--- src/rtl/serial_tx_arbiter.sv ---
// serial_tx_arbiter
// Two-requester round-robin arbiter feeding a UART transmitter. A grant
// produces a one-cycle SEND (txe plus the winner's ack), after which the
// block waits FRAME_CYCLES cycles so the UART can finish the frame before
// the next grant.
module serial_tx_arbiter #(
    parameter int FRAME_CYCLES = 62400
) (
    input  logic       clk,
    input  logic       rst_n,
    input  logic       en,
    input  logic       req0_valid,
    input  logic [7:0] req0_data,
    output logic       req0_ack,
    input  logic       req1_valid,
    input  logic [7:0] req1_data,
    output logic       req1_ack,
    output logic       txe,
    output logic [7:0] dat_t,
    output logic       busy,
    output logic       grant_id
);

    localparam logic [1:0] IDLE = 2'd0;
    localparam logic [1:0] SEND = 2'd1;
    localparam logic [1:0] WAIT = 2'd2;

    // The counter is loaded on leaving SEND and reaches zero on the last
    // WAIT cycle, so WAIT spans exactly FRAME_CYCLES cycles.
    localparam logic [15:0] CNT_LOAD = 16'(FRAME_CYCLES - 1);

    logic [1:0]  state_reg, state_next;
    logic [15:0] cnt_reg, cnt_next;
    logic [7:0]  dat_reg, dat_next;
    logic        grant_reg, grant_next;

    logic [1:0]  valid_vec;
    logic [1:0]  ack_vec;
    logic        winner;
    logic        in_send;

    assign valid_vec = {req1_valid, req0_valid};
    assign in_send   = (state_reg == SEND);

    // On a tie the requester that did not win last time goes next; the reset
    // value of grant_reg (1) lets requester 0 win the first tie.
    assign winner = (&valid_vec) ? ~grant_reg : valid_vec[1];

    // Each requester's ack is the SEND pulse qualified by the stored grant.
    genvar gi;
    generate
        for (gi = 0; gi < 2; gi++) begin : g_ack
            assign ack_vec[gi] = in_send && (grant_reg == 1'(gi));
        end
    endgenerate

    assign req0_ack = ack_vec[0];
    assign req1_ack = ack_vec[1];
    assign txe      = in_send;
    assign dat_t    = dat_reg;
    assign busy     = (state_reg != IDLE);
    assign grant_id = grant_reg;

    // Next-state logic: grant in IDLE, single SEND cycle, counted WAIT.
    always_comb begin
        state_next = state_reg;
        cnt_next   = cnt_reg;
        dat_next   = dat_reg;
        grant_next = grant_reg;
        case (state_reg)
            IDLE: begin
                if (en && (|valid_vec)) begin
                    grant_next = winner;
                    dat_next   = winner ? req1_data : req0_data;
                    state_next = SEND;
                end
            end
            SEND: begin
                cnt_next   = CNT_LOAD;
                state_next = WAIT;
            end
            WAIT: begin
                if (cnt_reg == 16'd0) begin
                    state_next = IDLE;
                end else begin
                    cnt_next = cnt_reg - 16'd1;
                end
            end
            default: begin
                state_next = IDLE;
                cnt_next   = 16'd0;
            end
        endcase
    end

    // State registers; reset abandons any frame in progress.
    always_ff @(posedge clk) begin
        if (!rst_n) begin
            state_reg <= IDLE;
            cnt_reg   <= 16'd0;
            dat_reg   <= 8'h00;
            grant_reg <= 1'b1;
        end else begin
            state_reg <= state_next;
            cnt_reg   <= cnt_next;
            dat_reg   <= dat_next;
            grant_reg <= grant_next;
        end
    end

endmodule

--- config.mk ---
export PLATFORM = asap7
export DESIGN_NAME = serial_tx_arbiter
export DESIGN_NICKNAME = d
export VERILOG_FILES = /design/src/rtl/serial_tx_arbiter.sv
export SDC_FILE = /design/constraint.sdc
export NUM_CORES = 1
export LEC_CHECK = 0
export ABC_CLOCK_PERIOD_IN_PS = 430
export BUFFER_PORTS_ARGS = -buffer_cell BUFx2_ASAP7_75t_R
export CORE_MARGIN = 1.2
export CORE_UTILIZATION = 41
export CORNER = WC
export DETAILED_ROUTE_END_ITERATION = 16
export MAX_ROUTING_LAYER = M5
export PLACE_DENSITY = 0.76
export SLEW_MARGIN = 20
export SYNTH_ARGS = -nofsm -noshare
export SYNTH_HDL_FRONTEND = slang
export SYNTH_SLANG_ARGS = --single-unit
export TNS_END_PERCENT = 20
--- constraint.sdc ---
# times in ps, capacitances in fF
create_clock -name clk -period 430 [get_ports clk]
set_clock_uncertainty 20 [all_clocks]
set_input_delay 21.5 -clock clk [delete_from_list [all_inputs] [get_ports clk]]
set_output_delay 21.5 -clock clk [all_outputs]
set_load 1 [all_outputs]
## Yosys cells after proc, flatten, opt, wreduce, memory -nomap -nowiden

Index checks and enable logic that the tools add are counted.

- Add/subtract/negate cells: 1
- Eq/ne operators: 5
- Mux-type cells: 7
- Bitwise logic cells: 2
- Reductions and logical operators: 11

Operators by type and width:

| cell | number |
|---|---|
| 16-bit one-hot mux with 3 select lines | 1 |
| 16-bit logical NOT | 1 |
| 16-bit 2-to-1 mux | 1 |
| 16-bit by 1-bit subtractor with 16-bit output, second input constant | 1 |
| 8-bit 2-to-1 mux | 1 |
| 2-bit AND reduction | 4 |
| 2-bit != test, second input constant | 3 |
| 2-bit one-hot mux with 3 select lines | 1 |
| 2-bit 2-to-1 mux | 2 |
| 1-bit logical AND | 3 |
| 2-bit by 1-bit equality test with 1-bit output, second input constant | 1 |
| 2-bit equality test, second input constant | 1 |
| 2-bit logical NOT | 1 |
| 1-bit NOT | 2 |
| 2-bit nonzero test | 1 |
| 2-bit OR reduction | 1 |
| 1-bit 2-to-1 mux | 1 |

- Register bits after elaboration: 27
- Bits of input ports: 21
- Output and inout port bits: 13
- Word-level logic and storage cells: 30

## Logic depth before layout (Yosys ltp)

Gate-level depths: netlist of run 1.

- Depth after elaboration: 4
- Mapped depth: 8

## Worst setup path after synthesis of run 1

No wires, ideal clock.

- Path kind: register to register
- Start point: register cnt_reg[0]
- End point: register cnt_reg[14]
- Library setup time: 27.6 ps
- Arrival: 390.7 ps
- Required time: 382.4 ps
- Slack: -8.3 ps
- Cell stages (with the launch flop): 8
- Buffers on the path: 2
- Clock period less this slack: 438.3 ps
- Cells stage by stage: DFFHQNx1 AND3x1 BUFx3 AND5x1 AO21x1 AO21x1 OA211x2 BUFx2

- Cells in the longest elaborated chain, start to end: 3
- Elaborated cells between the ends (all ways): 6
- Classes of those cells: add/sub (1); eq/ne (1); mux (2); reduce/logical (2)

Ends and longest elaborated chain:

| element | RTL line | text |
|---|---|---|
| start: declaration | 33 | `logic [15:0] cnt_reg, cnt_next;` |
| start signal: assignment | 105 | `cnt_reg <= cnt_next;` |
| 16-bit by 1-bit subtractor with 16-bit output or 16-bit logical NOT (tied branches) | 86, 83 |  |
| 16-bit 2-to-1 mux or 2-bit != test (tied branches) | -- |  |
| 16-bit one-hot mux with 3 select lines or 2-bit AND reduction (tied branches) | -- |  |

Several ways; a longest one is shown, not always the timed one. The select of a mux whose other input is x is not followed.
A chain may end at the register's enable or synchronous reset.

## Worst setup path after layout of run 1

- Start point: register cnt_reg[5]
- End point: register cnt_reg[12]

The elaborated chain is that of the path after synthesis.

==> reports/results.txt, run 1 <==
Status: finished, final reports clean
Area Growth Syn to Fin: 20.9%
Worst r2r src: cnt_reg[5]
Synth top area cells: DFFHQNx1, AND2x2, AO21x1
F_max: 2390 MHz
Largest net degree at the start of global routing: 26
DR WL M4: 61 um
Die Ht: 10.0 um
Worst hold path type: in -> reg
CTS Buf Count: 3
Vias per cell: 6.39
Area leader, netlist: DFFHQNx1
TritonRoute pass-1 iters: 2
Syn_nets: 220
Synth Register Bits: 27
Hold EP: state_reg[0]
Post-DP HPWL: 381 um
Gr usage total: 8.08%
Max cap viols: 0
Peak VDD IR: 0.00191 V
CP arrival: 487 ps
Reg2reg setup slack: 12 ps
Clk slew on worst S/H paths: 83 ps
Clock Sinks: 27
RSZ-0062 raised after global routing: no
Hold Crit Start: req1_valid
Cells on Worst Hold Path: 4
Final hold viol count: 0
# DRC: 0
Post-synthesis xor/xnor area fraction: 1.34%
Share of layout cells above drive strength 1: 47.3%
Worst-path maximum fanout: 6
Period minus WS final: 418 ps
ANT cells: 0
Maximum clock insertion buffer count: 2
Wire length per cell: 1.68 um
CP Launch Type: flip-flop
Power density over the cells: 6120 nW/um2
Synth warn: 1
IO Port Bufs: 33
Simple-gate share of the synthesized area: 30.7%
GP Congestion: 0.644
Synthesized area per cell: 0.120 um2
CTS tree: done
Routing usage on M3: 12.0%
Cell count after synthesis: 199
Wire length on M3: 235 um
R2R depth: 6
Setup TNS: 0 ps
DRT antenna net count: 0
CP Data Required Time: 498 ps
Final net count: 267
Initial core utilization: 43.4%
Largest register FFs: 16
Grt peak-use layer: M2
Postcts setup bufs: 0
Vias in the first global route: 1855
CP peak stage delay: 99 ps
Number of I/O pins: 34
Post-synth cell types: 29
Commonest non-fill, non-tap cell in the layout: BUFx2
Root Buffer: BUFx2
Count of pins over their slew limit: 0
Worst-margin pin slew: 135 ps
Core area: 55.1 um2
Htree depth: 1
Sequential area share after synthesis: 32.9%
Total routed wirelength: 503 um
Endpoints failing setup: 0
Initial DRC count: 21
Row cnt: 27
Post-synthesis compound-gate area fraction: 24.7%
Inst Count DP: 288
Synth top area share: 32.9%
Reg-to-Reg End: cnt_reg[12]
CP Cell Sequence: AND4x2 -> BUFx2 -> AND4x1 -> XNOR2x2 -> AO32x1 -> AO21x1
GRT M2 Usage: 14.0%
Crit end category: flip-flop
M4 GRT Util: 3.17%
Non-filler cells in the finished layout: 299
Critical path type: reg -> reg
Commonest non-fill, non-tap cells in the layout: BUFx2, DFFHQNx1, AND2x2, INVx1, AO21x1
Clock latency at the later pin of the worst-skew pair: 82 ps
Via Count: 1910
Grt ovf: 0
Pleak: 356 nW
Post-synthesis adder-cell area fraction: 0%
First-pass GRT wire length: 813 um
Die area: 101 um2
Routed M2 length: 200 um
Die X: 10.0 um
CP max-delay cell: DFFHQNx1
Largest family of logic cells by synthesized area: simple AND/OR/NAND/NOR gates
Worst relative slew slack: 57.8%
Post-synthesis cell area: 23.9 um2
Final Cycle Share: 97.3%
## synth_stat cells, drive strengths merged
library cell,count
OR3,14
AO21,15
AND5,3
OAI22,1
AND2,21
OR4,3
XNOR2,1
OA21,10
OAI21,2
AOI22,1
NAND2,10
AND3,11
XOR2,1
NAND3,1
INV,16
AOI21,10
DFFHQN,27
AO32,2
AOI211,2
AO221,1
BUF,21
NOR2,6
AND4,9
OR2,1
OA211,10
## per-layer routing
metal  share of wire, %  vias to the layer above
M7                    0                        -
M6                    0                        0
M5                  1.2                        0
M4                   12                        8
M3                   47                      106
M2                   40                     1010
M1                    -                      786
## power breakdown
| part | total (W) | internal (W) | switching [W] |
|---|---|---|---|
| Combinational | 0.0000787 | 0.0000395 | 0.0000389 |
| Sequential | 0.0000710 | 0.0000675 | 0.00000347 |
| Clock | 0.0000273 | 0.00000726 | 0.0000200 |
## per-stage QoR
step	hold WS [ps]	power, W	instance area, um2	worst slack, ps	util [%]
after floorplan	26.3	0.000137	24.1	4.54	-
after CTS	2.25	0.000176	28.8	12.0	52.2
after detailed placement	78.1	0.000150	28.0	21.0	50.8
after global placement	77.9	0.000149	28.0	24.3	50.8
after global routing	5.07	0.000183	28.9	2.01	52.5
final	1.76	0.000177	28.9	11.8	52.5
## how the worst max path moves through the flow
stage                      startpoint     endpoint  cells past startpoint
after floorplan            cnt_reg[0]  cnt_reg[14]                      7
after global placement     cnt_reg[0]  cnt_reg[12]                      6
after detailed placement   cnt_reg[0]  cnt_reg[12]                      6
after CTS                  cnt_reg[0]  cnt_reg[14]                      6
after global routing      cnt_reg[12]  cnt_reg[14]                      6
final                      cnt_reg[5]  cnt_reg[12]                      6
## cell families after synthesis
family	Yosys count
and+or+nand+nor	79
buffers and inverters	37
xor gates and xnor gates	2
DFF	27
AOI/OAI and AO/OA	54
## critical path: cells and delay by family (launching register included)
family                    cells  cell delay, ps
AOI/OAI and AO/OA             2              84
DFF                           1              99
xor gates and xnor gates      1              55
buffers and inverters         1              43
and+or+nand+nor               2             124
## area by class of cell
class | count | area, um2
timing repair buffer | 62 | 4.55
clock inverter | 1 | 0.117
inverter | 16 | 0.714
sequential | 27 | 7.87
clock buffer | 3 | 0.219
tap | 54 | 1.57
multi-input combinational | 136 | 13.9
fill | 298 | 26.2
## timing repair
item                                    in CTS  in global routing
endpoints found under the hold margin       15                  0
endpoints found under the setup margin       1                  2
cloned                                       0                  1
resized for setup                            1                  2
hold buffers                                 6                  0
Note: power is estimated with default switching activity, not from simulation.
==> run 2, diff against run 1 <==
- CORE_UTILIZATION: 41 -> 45
- PLACE_DENSITY: 0.76 -> 0.81
==> run 2 against run 1 <==
  * Final area decreased by 0.55%
  * Combinational power decreased by 0.9%
  * Sequential share of layout area up 0.15 points
  * Die area fell by 6.8%
  * Global-route usage grew 0.24 points
  * Total power rose by 1.8%
  * Via count rose by 1.2%
  * Clock-buffer cell count rose by 1
  * Routed wire length is 3.0% lower
  * Flip-flop and latch count unchanged
  * Worst setup slack improved by 1.6 ps
  * Critical endpoint is now cnt_reg[14]
  * Largest cell class unchanged
==> reports/results.txt, run 2 (synthesis gave the netlist of run 1 again) <==
Status: finished, final reports clean (unchanged)
CTS tree: done (unchanged)
Cells on Worst Hold Path: 4 (unchanged)
Period minus WS final: 417 ps (was 418 ps)
Switching pwr: 0.0000597 W (was 0.0000624 W)
Wire length per cell: 1.66 um (was 1.68 um)
CP startpoint: cnt_reg[4] (was cnt_reg[5])
Final Cycle Share: 96.9% (was 97.3%)
CP arrival: 480 ps (was 487 ps)
Maximum clock insertion buffer count: 2 (unchanged)
Cell internal pwr: 0.000120 W (was 0.000114 W)
CP Data Required Time: 493 ps (was 498 ps)
Initial core utilization: 47.1% (was 43.4%)
Share of layout cells above drive strength 1: 47.1% (was 47.3%)
Setup TNS: 0 ps (unchanged)
Count of pins over their slew limit: 0 (unchanged)
Htree depth: 1 (unchanged)
Final hold viol count: 0 (unchanged)
CP max-delay cell: DFFHQNx1 (unchanged)
Max cap viols: 0 (unchanged)
Hold EP: state_reg[0] (unchanged)
CP Cell Sequence: AND4x2 -> AND4x2 -> BUFx2 -> OR4x1 -> NAND3x1 -> OA211x2 (was AND4x2 -> BUFx2 -> AND4x1 -> XNOR2x2 -> AO32x1 -> AO21x1)
PnR worst setup slack: 13.4 ps (was 11.8 ps)
Power share of the clock group: 17.5% (was 15.4%)
Row cnt: 26 (was 27)
Power density over the cells: 6260 nW/um2 (was 6120 nW/um2)
Worst relative slew slack: 51.1% (was 57.8%)
Total routed wirelength: 488 um (was 503 um)
F_max: 2400 MHz (was 2390 MHz)
Flop pwr share: 39.2% (was 40.1%)
Gr usage total: 8.32% (was 8.08%)
Via Count: 1932 (was 1910)
Area Growth Syn to Fin: 20.2% (was 20.9%)
Largest net degree at the start of global routing: 26 (unchanged)
Reg2reg setup slack: 13 ps (was 12 ps)
Worst hold path type: in -> reg (unchanged)
DRT antenna net count: 0 (unchanged)
Worst-margin pin slew: 157 ps (was 135 ps)
Commonest non-fill, non-tap cells in the layout: BUFx2, DFFHQNx1, AND2x2, INVx1, AO21x1 (unchanged)
CP peak stage delay: 96 ps (was 99 ps)
Vias per cell: 6.57 (was 6.39)
Clock Sinks: 27 (unchanged)
WP buf/inv: 1 (unchanged)
CP Launch Type: flip-flop (unchanged)
Reg-to-Reg End: cnt_reg[14] (was cnt_reg[12])
CP top delay family: simple AND/OR/NAND/NOR gates (unchanged)
Post-DP HPWL: 367 um (was 381 um)
Worst r2r src: cnt_reg[4] (was cnt_reg[5])
Number of I/O pins: 34 (unchanged)
Pleak: 356 nW (about the same)
Endpoints failing setup: 0 (unchanged)
Logic gate share of total power: 43.3% (was 44.5%)
Grt ovf: 0 (unchanged)
GP Congestion: 0.647 (was 0.644)
Critical path type: reg -> reg (unchanged)
Pre-CTS setup slack: 16.4 ps (was 21.0 ps)
Sw frac: 33.1% (was 35.2%)
Peak VDD IR: 0.00140 V (was 0.00191 V)
Clk slew on worst S/H paths: 76 ps (was 83 ps)
Crit path top cell by count: AND4x2
Commonest non-fill, non-tap cell in the layout: BUFx2 (unchanged)
Root Buffer: BUFx2 (unchanged)
Vias in the first global route: 1891 (was 1855)
ANT cells: 0 (unchanged)
R2R depth: 6 (unchanged)
IO Port Bufs: 33 (unchanged)
Worst-path maximum fanout: 8 (was 6)
Die area: 93.9 um2 (was 101 um2)
Die Ht: 9.69 um (was 10.0 um)
Clock latency at the later pin of the worst-skew pair: 79 ps (was 82 ps)
Core area: 50.8 um2 (was 55.1 um2)
Final net count: 264 (was 267)
CTS Buf Count: 3 (unchanged)
Hold Crit Start: req0_valid (was req1_valid)
First-pass GRT wire length: 821 um (was 813 um)
Die X: 9.69 um (was 10.0 um)
Crit end category: flip-flop (unchanged)
Largest register FFs: 16 (unchanged)
# DRC: 0 (unchanged)
TritonRoute pass-1 iters: 3 (was 2)
Initial DRC count: 49 (was 21)
==> run 2: repair_timing <==
| action | 4_1_cts | 5_1_grt |
|---|---|---|
| hold buffers | 3 | 0 |
| hold endpoints to repair | 14 | 0 |
| pin swaps | 0 | 0 |
| gates resized for setup | 1 | 1 |
| cloned | 0 | 0 |
| setup buffers | 1 | 1 |
| setup endpoints to repair | 1 | 3 |
==> run 2: power by group through the flow <==
stage | clock [W] | sequential, W | combinational, W
6_report | 0.0000315 | 0.0000706 | 0.0000780
5_1_grt | 0.0000330 | 0.0000711 | 0.0000820
4_1_cts | 0.0000315 | 0.0000706 | 0.0000773
3_5_place_dp | 0 | 0.0000733 | 0.0000759
3_3_place_gp | 0 | 0.0000731 | 0.0000756
2_1_floorplan | 0 | 0.0000746 | 0.0000628
==> run 2: area by class of cell <==
type                    instances  area, um2
clock buffers                   4      0.423
well taps                      52       1.52
repair buffers                 60       4.48
flip-flops and latches         27       7.87
fillers                       276       22.0
multi-input cells             135       13.8
inverters                      16      0.714
==> run 2: metal layers <==
layer	wire length, um	global-route usage (%)
M6	0	-
M3	224	12.2
M5	11	1.65
M7	0	-
M4	59	2.68
M2	194	14.6
==> run 2: stage by stage <==
step           cell area [um2]  hold slack, ps  power, W  utilization (%)  std cells
5_1_grt                   28.8            9.70  0.000186             56.6        294
2_1_floorplan             24.1            26.3  0.000137                -        199
6_report                  28.8            3.29  0.000180             56.6        294
3_5_place_dp              27.9            78.5  0.000149             55.0        285
3_3_place_gp              27.9            78.4  0.000149             55.0        285
4_1_cts                   28.7            4.95  0.000179             56.5        293
==> run 2: worst max path at each step <==
stage                        endpoint  slack [ps]  depth (start not counted)
after floorplan           cnt_reg[14]           5                          7
after global placement    cnt_reg[14]          24                          6
after detailed placement  cnt_reg[14]          16                          6
after CTS                 cnt_reg[14]          11                          6
after global routing      cnt_reg[10]        -0.4                          5
final                     cnt_reg[14]          13                          6
==> run 2: worst min-delay path, cell delays in order <==
cell     delay [ps]
BUFx2            26
OAI21x1          42
BUFx2            35
NOR2x1           12
==> run 3, diff against run 2 <==
- ABC_CLOCK_PERIOD_IN_PS: 430 -> 360
- CELL_PAD_IN_SITES_DETAIL_PLACEMENT: default -> 2
- CELL_PAD_IN_SITES_GLOBAL_PLACEMENT: default -> 2
- CORE_UTILIZATION: 45 -> 32
- PLACE_DENSITY: 0.81 -> 0.89
- clock period: 430 -> 360 ps (I/O delays scaled with it)
==> run 3 against run 2 <==
  * The flow now finishes with violations (negative setup slack)
  * Worst hold slack gained 5.0 ps
  * Critical endpoint is now cnt_reg[12]
  * Register-to-register slack lost 52 ps
  * Total power rose by 36%
  * Fmax rose by 4.5%
  * Die area increased by 30%
  * Via count increased by 20%
  * Flip-flop and latch count unchanged
  * Sequential share of layout area down 4.0 points
  * Worst setup slack got worse by 52 ps
  * Largest power group unchanged
  * First-iteration DRC count decreased by 41%
  * Core utilization decreased by 9.7 points
==> reports/results.txt, run 3 (synthesis gave the netlist of run 1 again) <==
Area Growth Syn to Fin: 40.9% (was 20.2%)
Worst-path maximum fanout: 4 (was 8)
ANT cells: 0 (unchanged)
Worst r2r src: cnt_reg[3] (was cnt_reg[4])
Via Count: 2311 (was 1932)
Hold Crit Start: req1_data[6] (was req0_valid)
Largest register FFs: 16 (unchanged)
CTS Buf Count: 3 (unchanged)
Vias in the first global route: 2343 (was 1891)
Endpoints failing setup: 28 (was 0)
Share of layout cells above drive strength 1: 59.6% (was 47.1%)
Clock latency at the later pin of the worst-skew pair: 86 ps (was 79 ps)
Row cnt: 31 (was 26)
Hold EP: dat_t[6] (was state_reg[0])
Failing checks: negative setup slack
Initial core utilization: 33.3% (was 47.1%)
Status: complete, but fails checks (was finished, final reports clean)
Largest net degree at the start of global routing: 19 (was 26)
Die Ht: 11.0 um (was 9.69 um)
Htree depth: 1 (unchanged)
First-pass GRT wire length: 1.29 mm (was 821 um)
Commonest non-fill, non-tap cell in the layout: BUFx2 (unchanged)
Crit end category: flip-flop (unchanged)
CP peak stage delay: 102 ps (was 96 ps)
Final Cycle Share: 111% (was 96.9%)
Initial DRC count: 29 (was 49)
Vias per cell: 6.53 (was 6.57)
Reg2reg setup slack: -39 ps (was 13 ps)
DR WL M4: 75 um (was 59 um)
Period minus WS final: 399 ps (was 417 ps)
Post-DP HPWL: 566 um (was 367 um)
Count of pins over their slew limit: 0 (unchanged)
Power density over the cells: 7270 nW/um2 (was 6260 nW/um2)
Maximum clock insertion buffer count: 2 (unchanged)
CP Data Required Time: 434 ps (was 493 ps)
RSZ-0062 raised after global routing: yes
Wire length on M3: 497 um (was 224 um)
R2R depth: 6 (unchanged)
IO Port Bufs: 33 (unchanged)
Pleak: 448 nW (was 356 nW)
F_max: 2510 MHz (was 2400 MHz)
CP Launch Type: flip-flop (unchanged)
Tot Pwr: 0.000245 W (was 0.000180 W)
Worst hold path type: in -> reg (unchanged)
Cells on Worst Hold Path: 4 (unchanged)
Core area: 71.9 um2 (was 50.8 um2)
Final hold viol count: 0 (unchanged)
DRT antenna net count: 0 (unchanged)
Clock Sinks: 27 (unchanged)
Gr usage total: 11.1% (was 8.32%)
GP Congestion: 0.615 (was 0.647)
Worst relative slew slack: 68.7% (was 51.1%)
CP Cell Sequence: AND4x2 -> BUFx3 -> AND4x1 -> XNOR2x2 -> AO32x1 -> AO21x1 (was AND4x2 -> AND4x2 -> BUFx2 -> OR4x1 -> NAND3x1 -> OA211x2)
Clk slew on worst S/H paths: 86 ps (was 76 ps)
Die area: 122 um2 (was 93.9 um2)
CTS tree: done (unchanged)
Worst-margin pin slew: 100 ps (was 157 ps)
Grt ovf: 0 (unchanged)
Setup TNS: -634 ps (was 0 ps)
Critical path type: reg -> reg (unchanged)
Hold Slack: 8.28 ps (was 3.29 ps)
Total routed wirelength: 898 um (was 488 um)
Peak VDD IR: 0.00174 V (was 0.00140 V)
Final net count: 314 (was 264)
Wire length per cell: 2.54 um (was 1.66 um)
Die X: 11.0 um (was 9.69 um)
Routed M2 length: 314 um (was 194 um)
CP arrival: 473 ps (was 480 ps)
Number of I/O pins: 34 (unchanged)
Commonest non-fill, non-tap cells in the layout: BUFx2, DFFHQNx1, AND2x2, BUFx3 (was BUFx2, DFFHQNx1, AND2x2, INVx1, AO21x1)
PnR worst setup slack: -38.8 ps (was 13.4 ps)
# DRC: 0 (unchanged)
Max cap viols: 0 (unchanged)
TritonRoute pass-1 iters: 4 (was 3)
Root Buffer: BUFx2 (unchanged)
Reg-to-Reg End: cnt_reg[12] (was cnt_reg[14])
CP max-delay cell: DFFHQNx1 (unchanged)
run 3: where the power goes:
part	internal, W	switching (W)
registers	0.0000807	0.00000416
clock network	0.00000878	0.0000262
logic	0.0000655	0.0000596
total	0.000155	0.0000899
run 3: worst max-delay path by stage:
stage,start,end,slack [ps],depth (start not counted)
detailed placement,cnt_reg[12],cnt_reg[7],-38,5
CTS,cnt_reg[8],cnt_reg[3],-33,5
global placement,cnt_reg[11],cnt_reg[7],-28,5
floorplan,cnt_reg[5],cnt_reg[13],-59,7
global route,cnt_reg[2],cnt_reg[14],-50,6
finish,cnt_reg[3],cnt_reg[12],-39,6
run 3: critical path, delay by kind of cell, from the launching register on:
kind | cells | cell delay [ps]
xor+xnor | 1 | 55
flops | 1 | 102
buf+inv | 1 | 35
simple gates | 2 | 117
compound gates | 2 | 78
run 3: per-stage QoR:
stage               area (um2)  std cells  utilization, %  setup slack (ps)
global placement          30.0        319            41.8             -27.7
detailed placement        30.0        319            41.8             -37.7
floorplan                 24.2        199               -             -58.7
finish                    33.7        354            46.9             -38.8
CTS                       32.5        342            45.3             -33.0
global route              33.7        354            46.9             -49.7
run 3: timing repair:
| action | CTS | global route |
|---|---|---|
| hold buffers | 10 | 0 |
| gates cloned | 1 | 1 |
| pin swaps | 24 | 7 |
| setup endpoints to repair | 20 | 29 |
| gates resized for setup | 29 | 8 |
| endpoints found under the hold margin | 9 | 0 |
| setup buffers | 8 | 11 |
run 3: routing by layer:
| metal | GRT usage [%] | part of all wire [%] |
|---|---|---|
| M2 | 15.9 | 35 |
| M3 | 20.1 | 55 |
| M4 | 3.46 | 8.4 |
| M5 | 1.15 | 1.1 |
| M6 | - | 0 |
| M7 | - | 0 |
run 3: final cells by class:
class / count / area [um2]
timing repair buffer: 108 / 8.40
tap: 62 / 1.81
fill: 491 / 38.1
clock inverter: 1 / 0.117
timing repair inverter: 1 / 0.0583
sequential: 27 / 7.87
inverter: 16 / 0.787
multi-input combinational: 136 / 14.5
clock buffer: 3 / 0.219
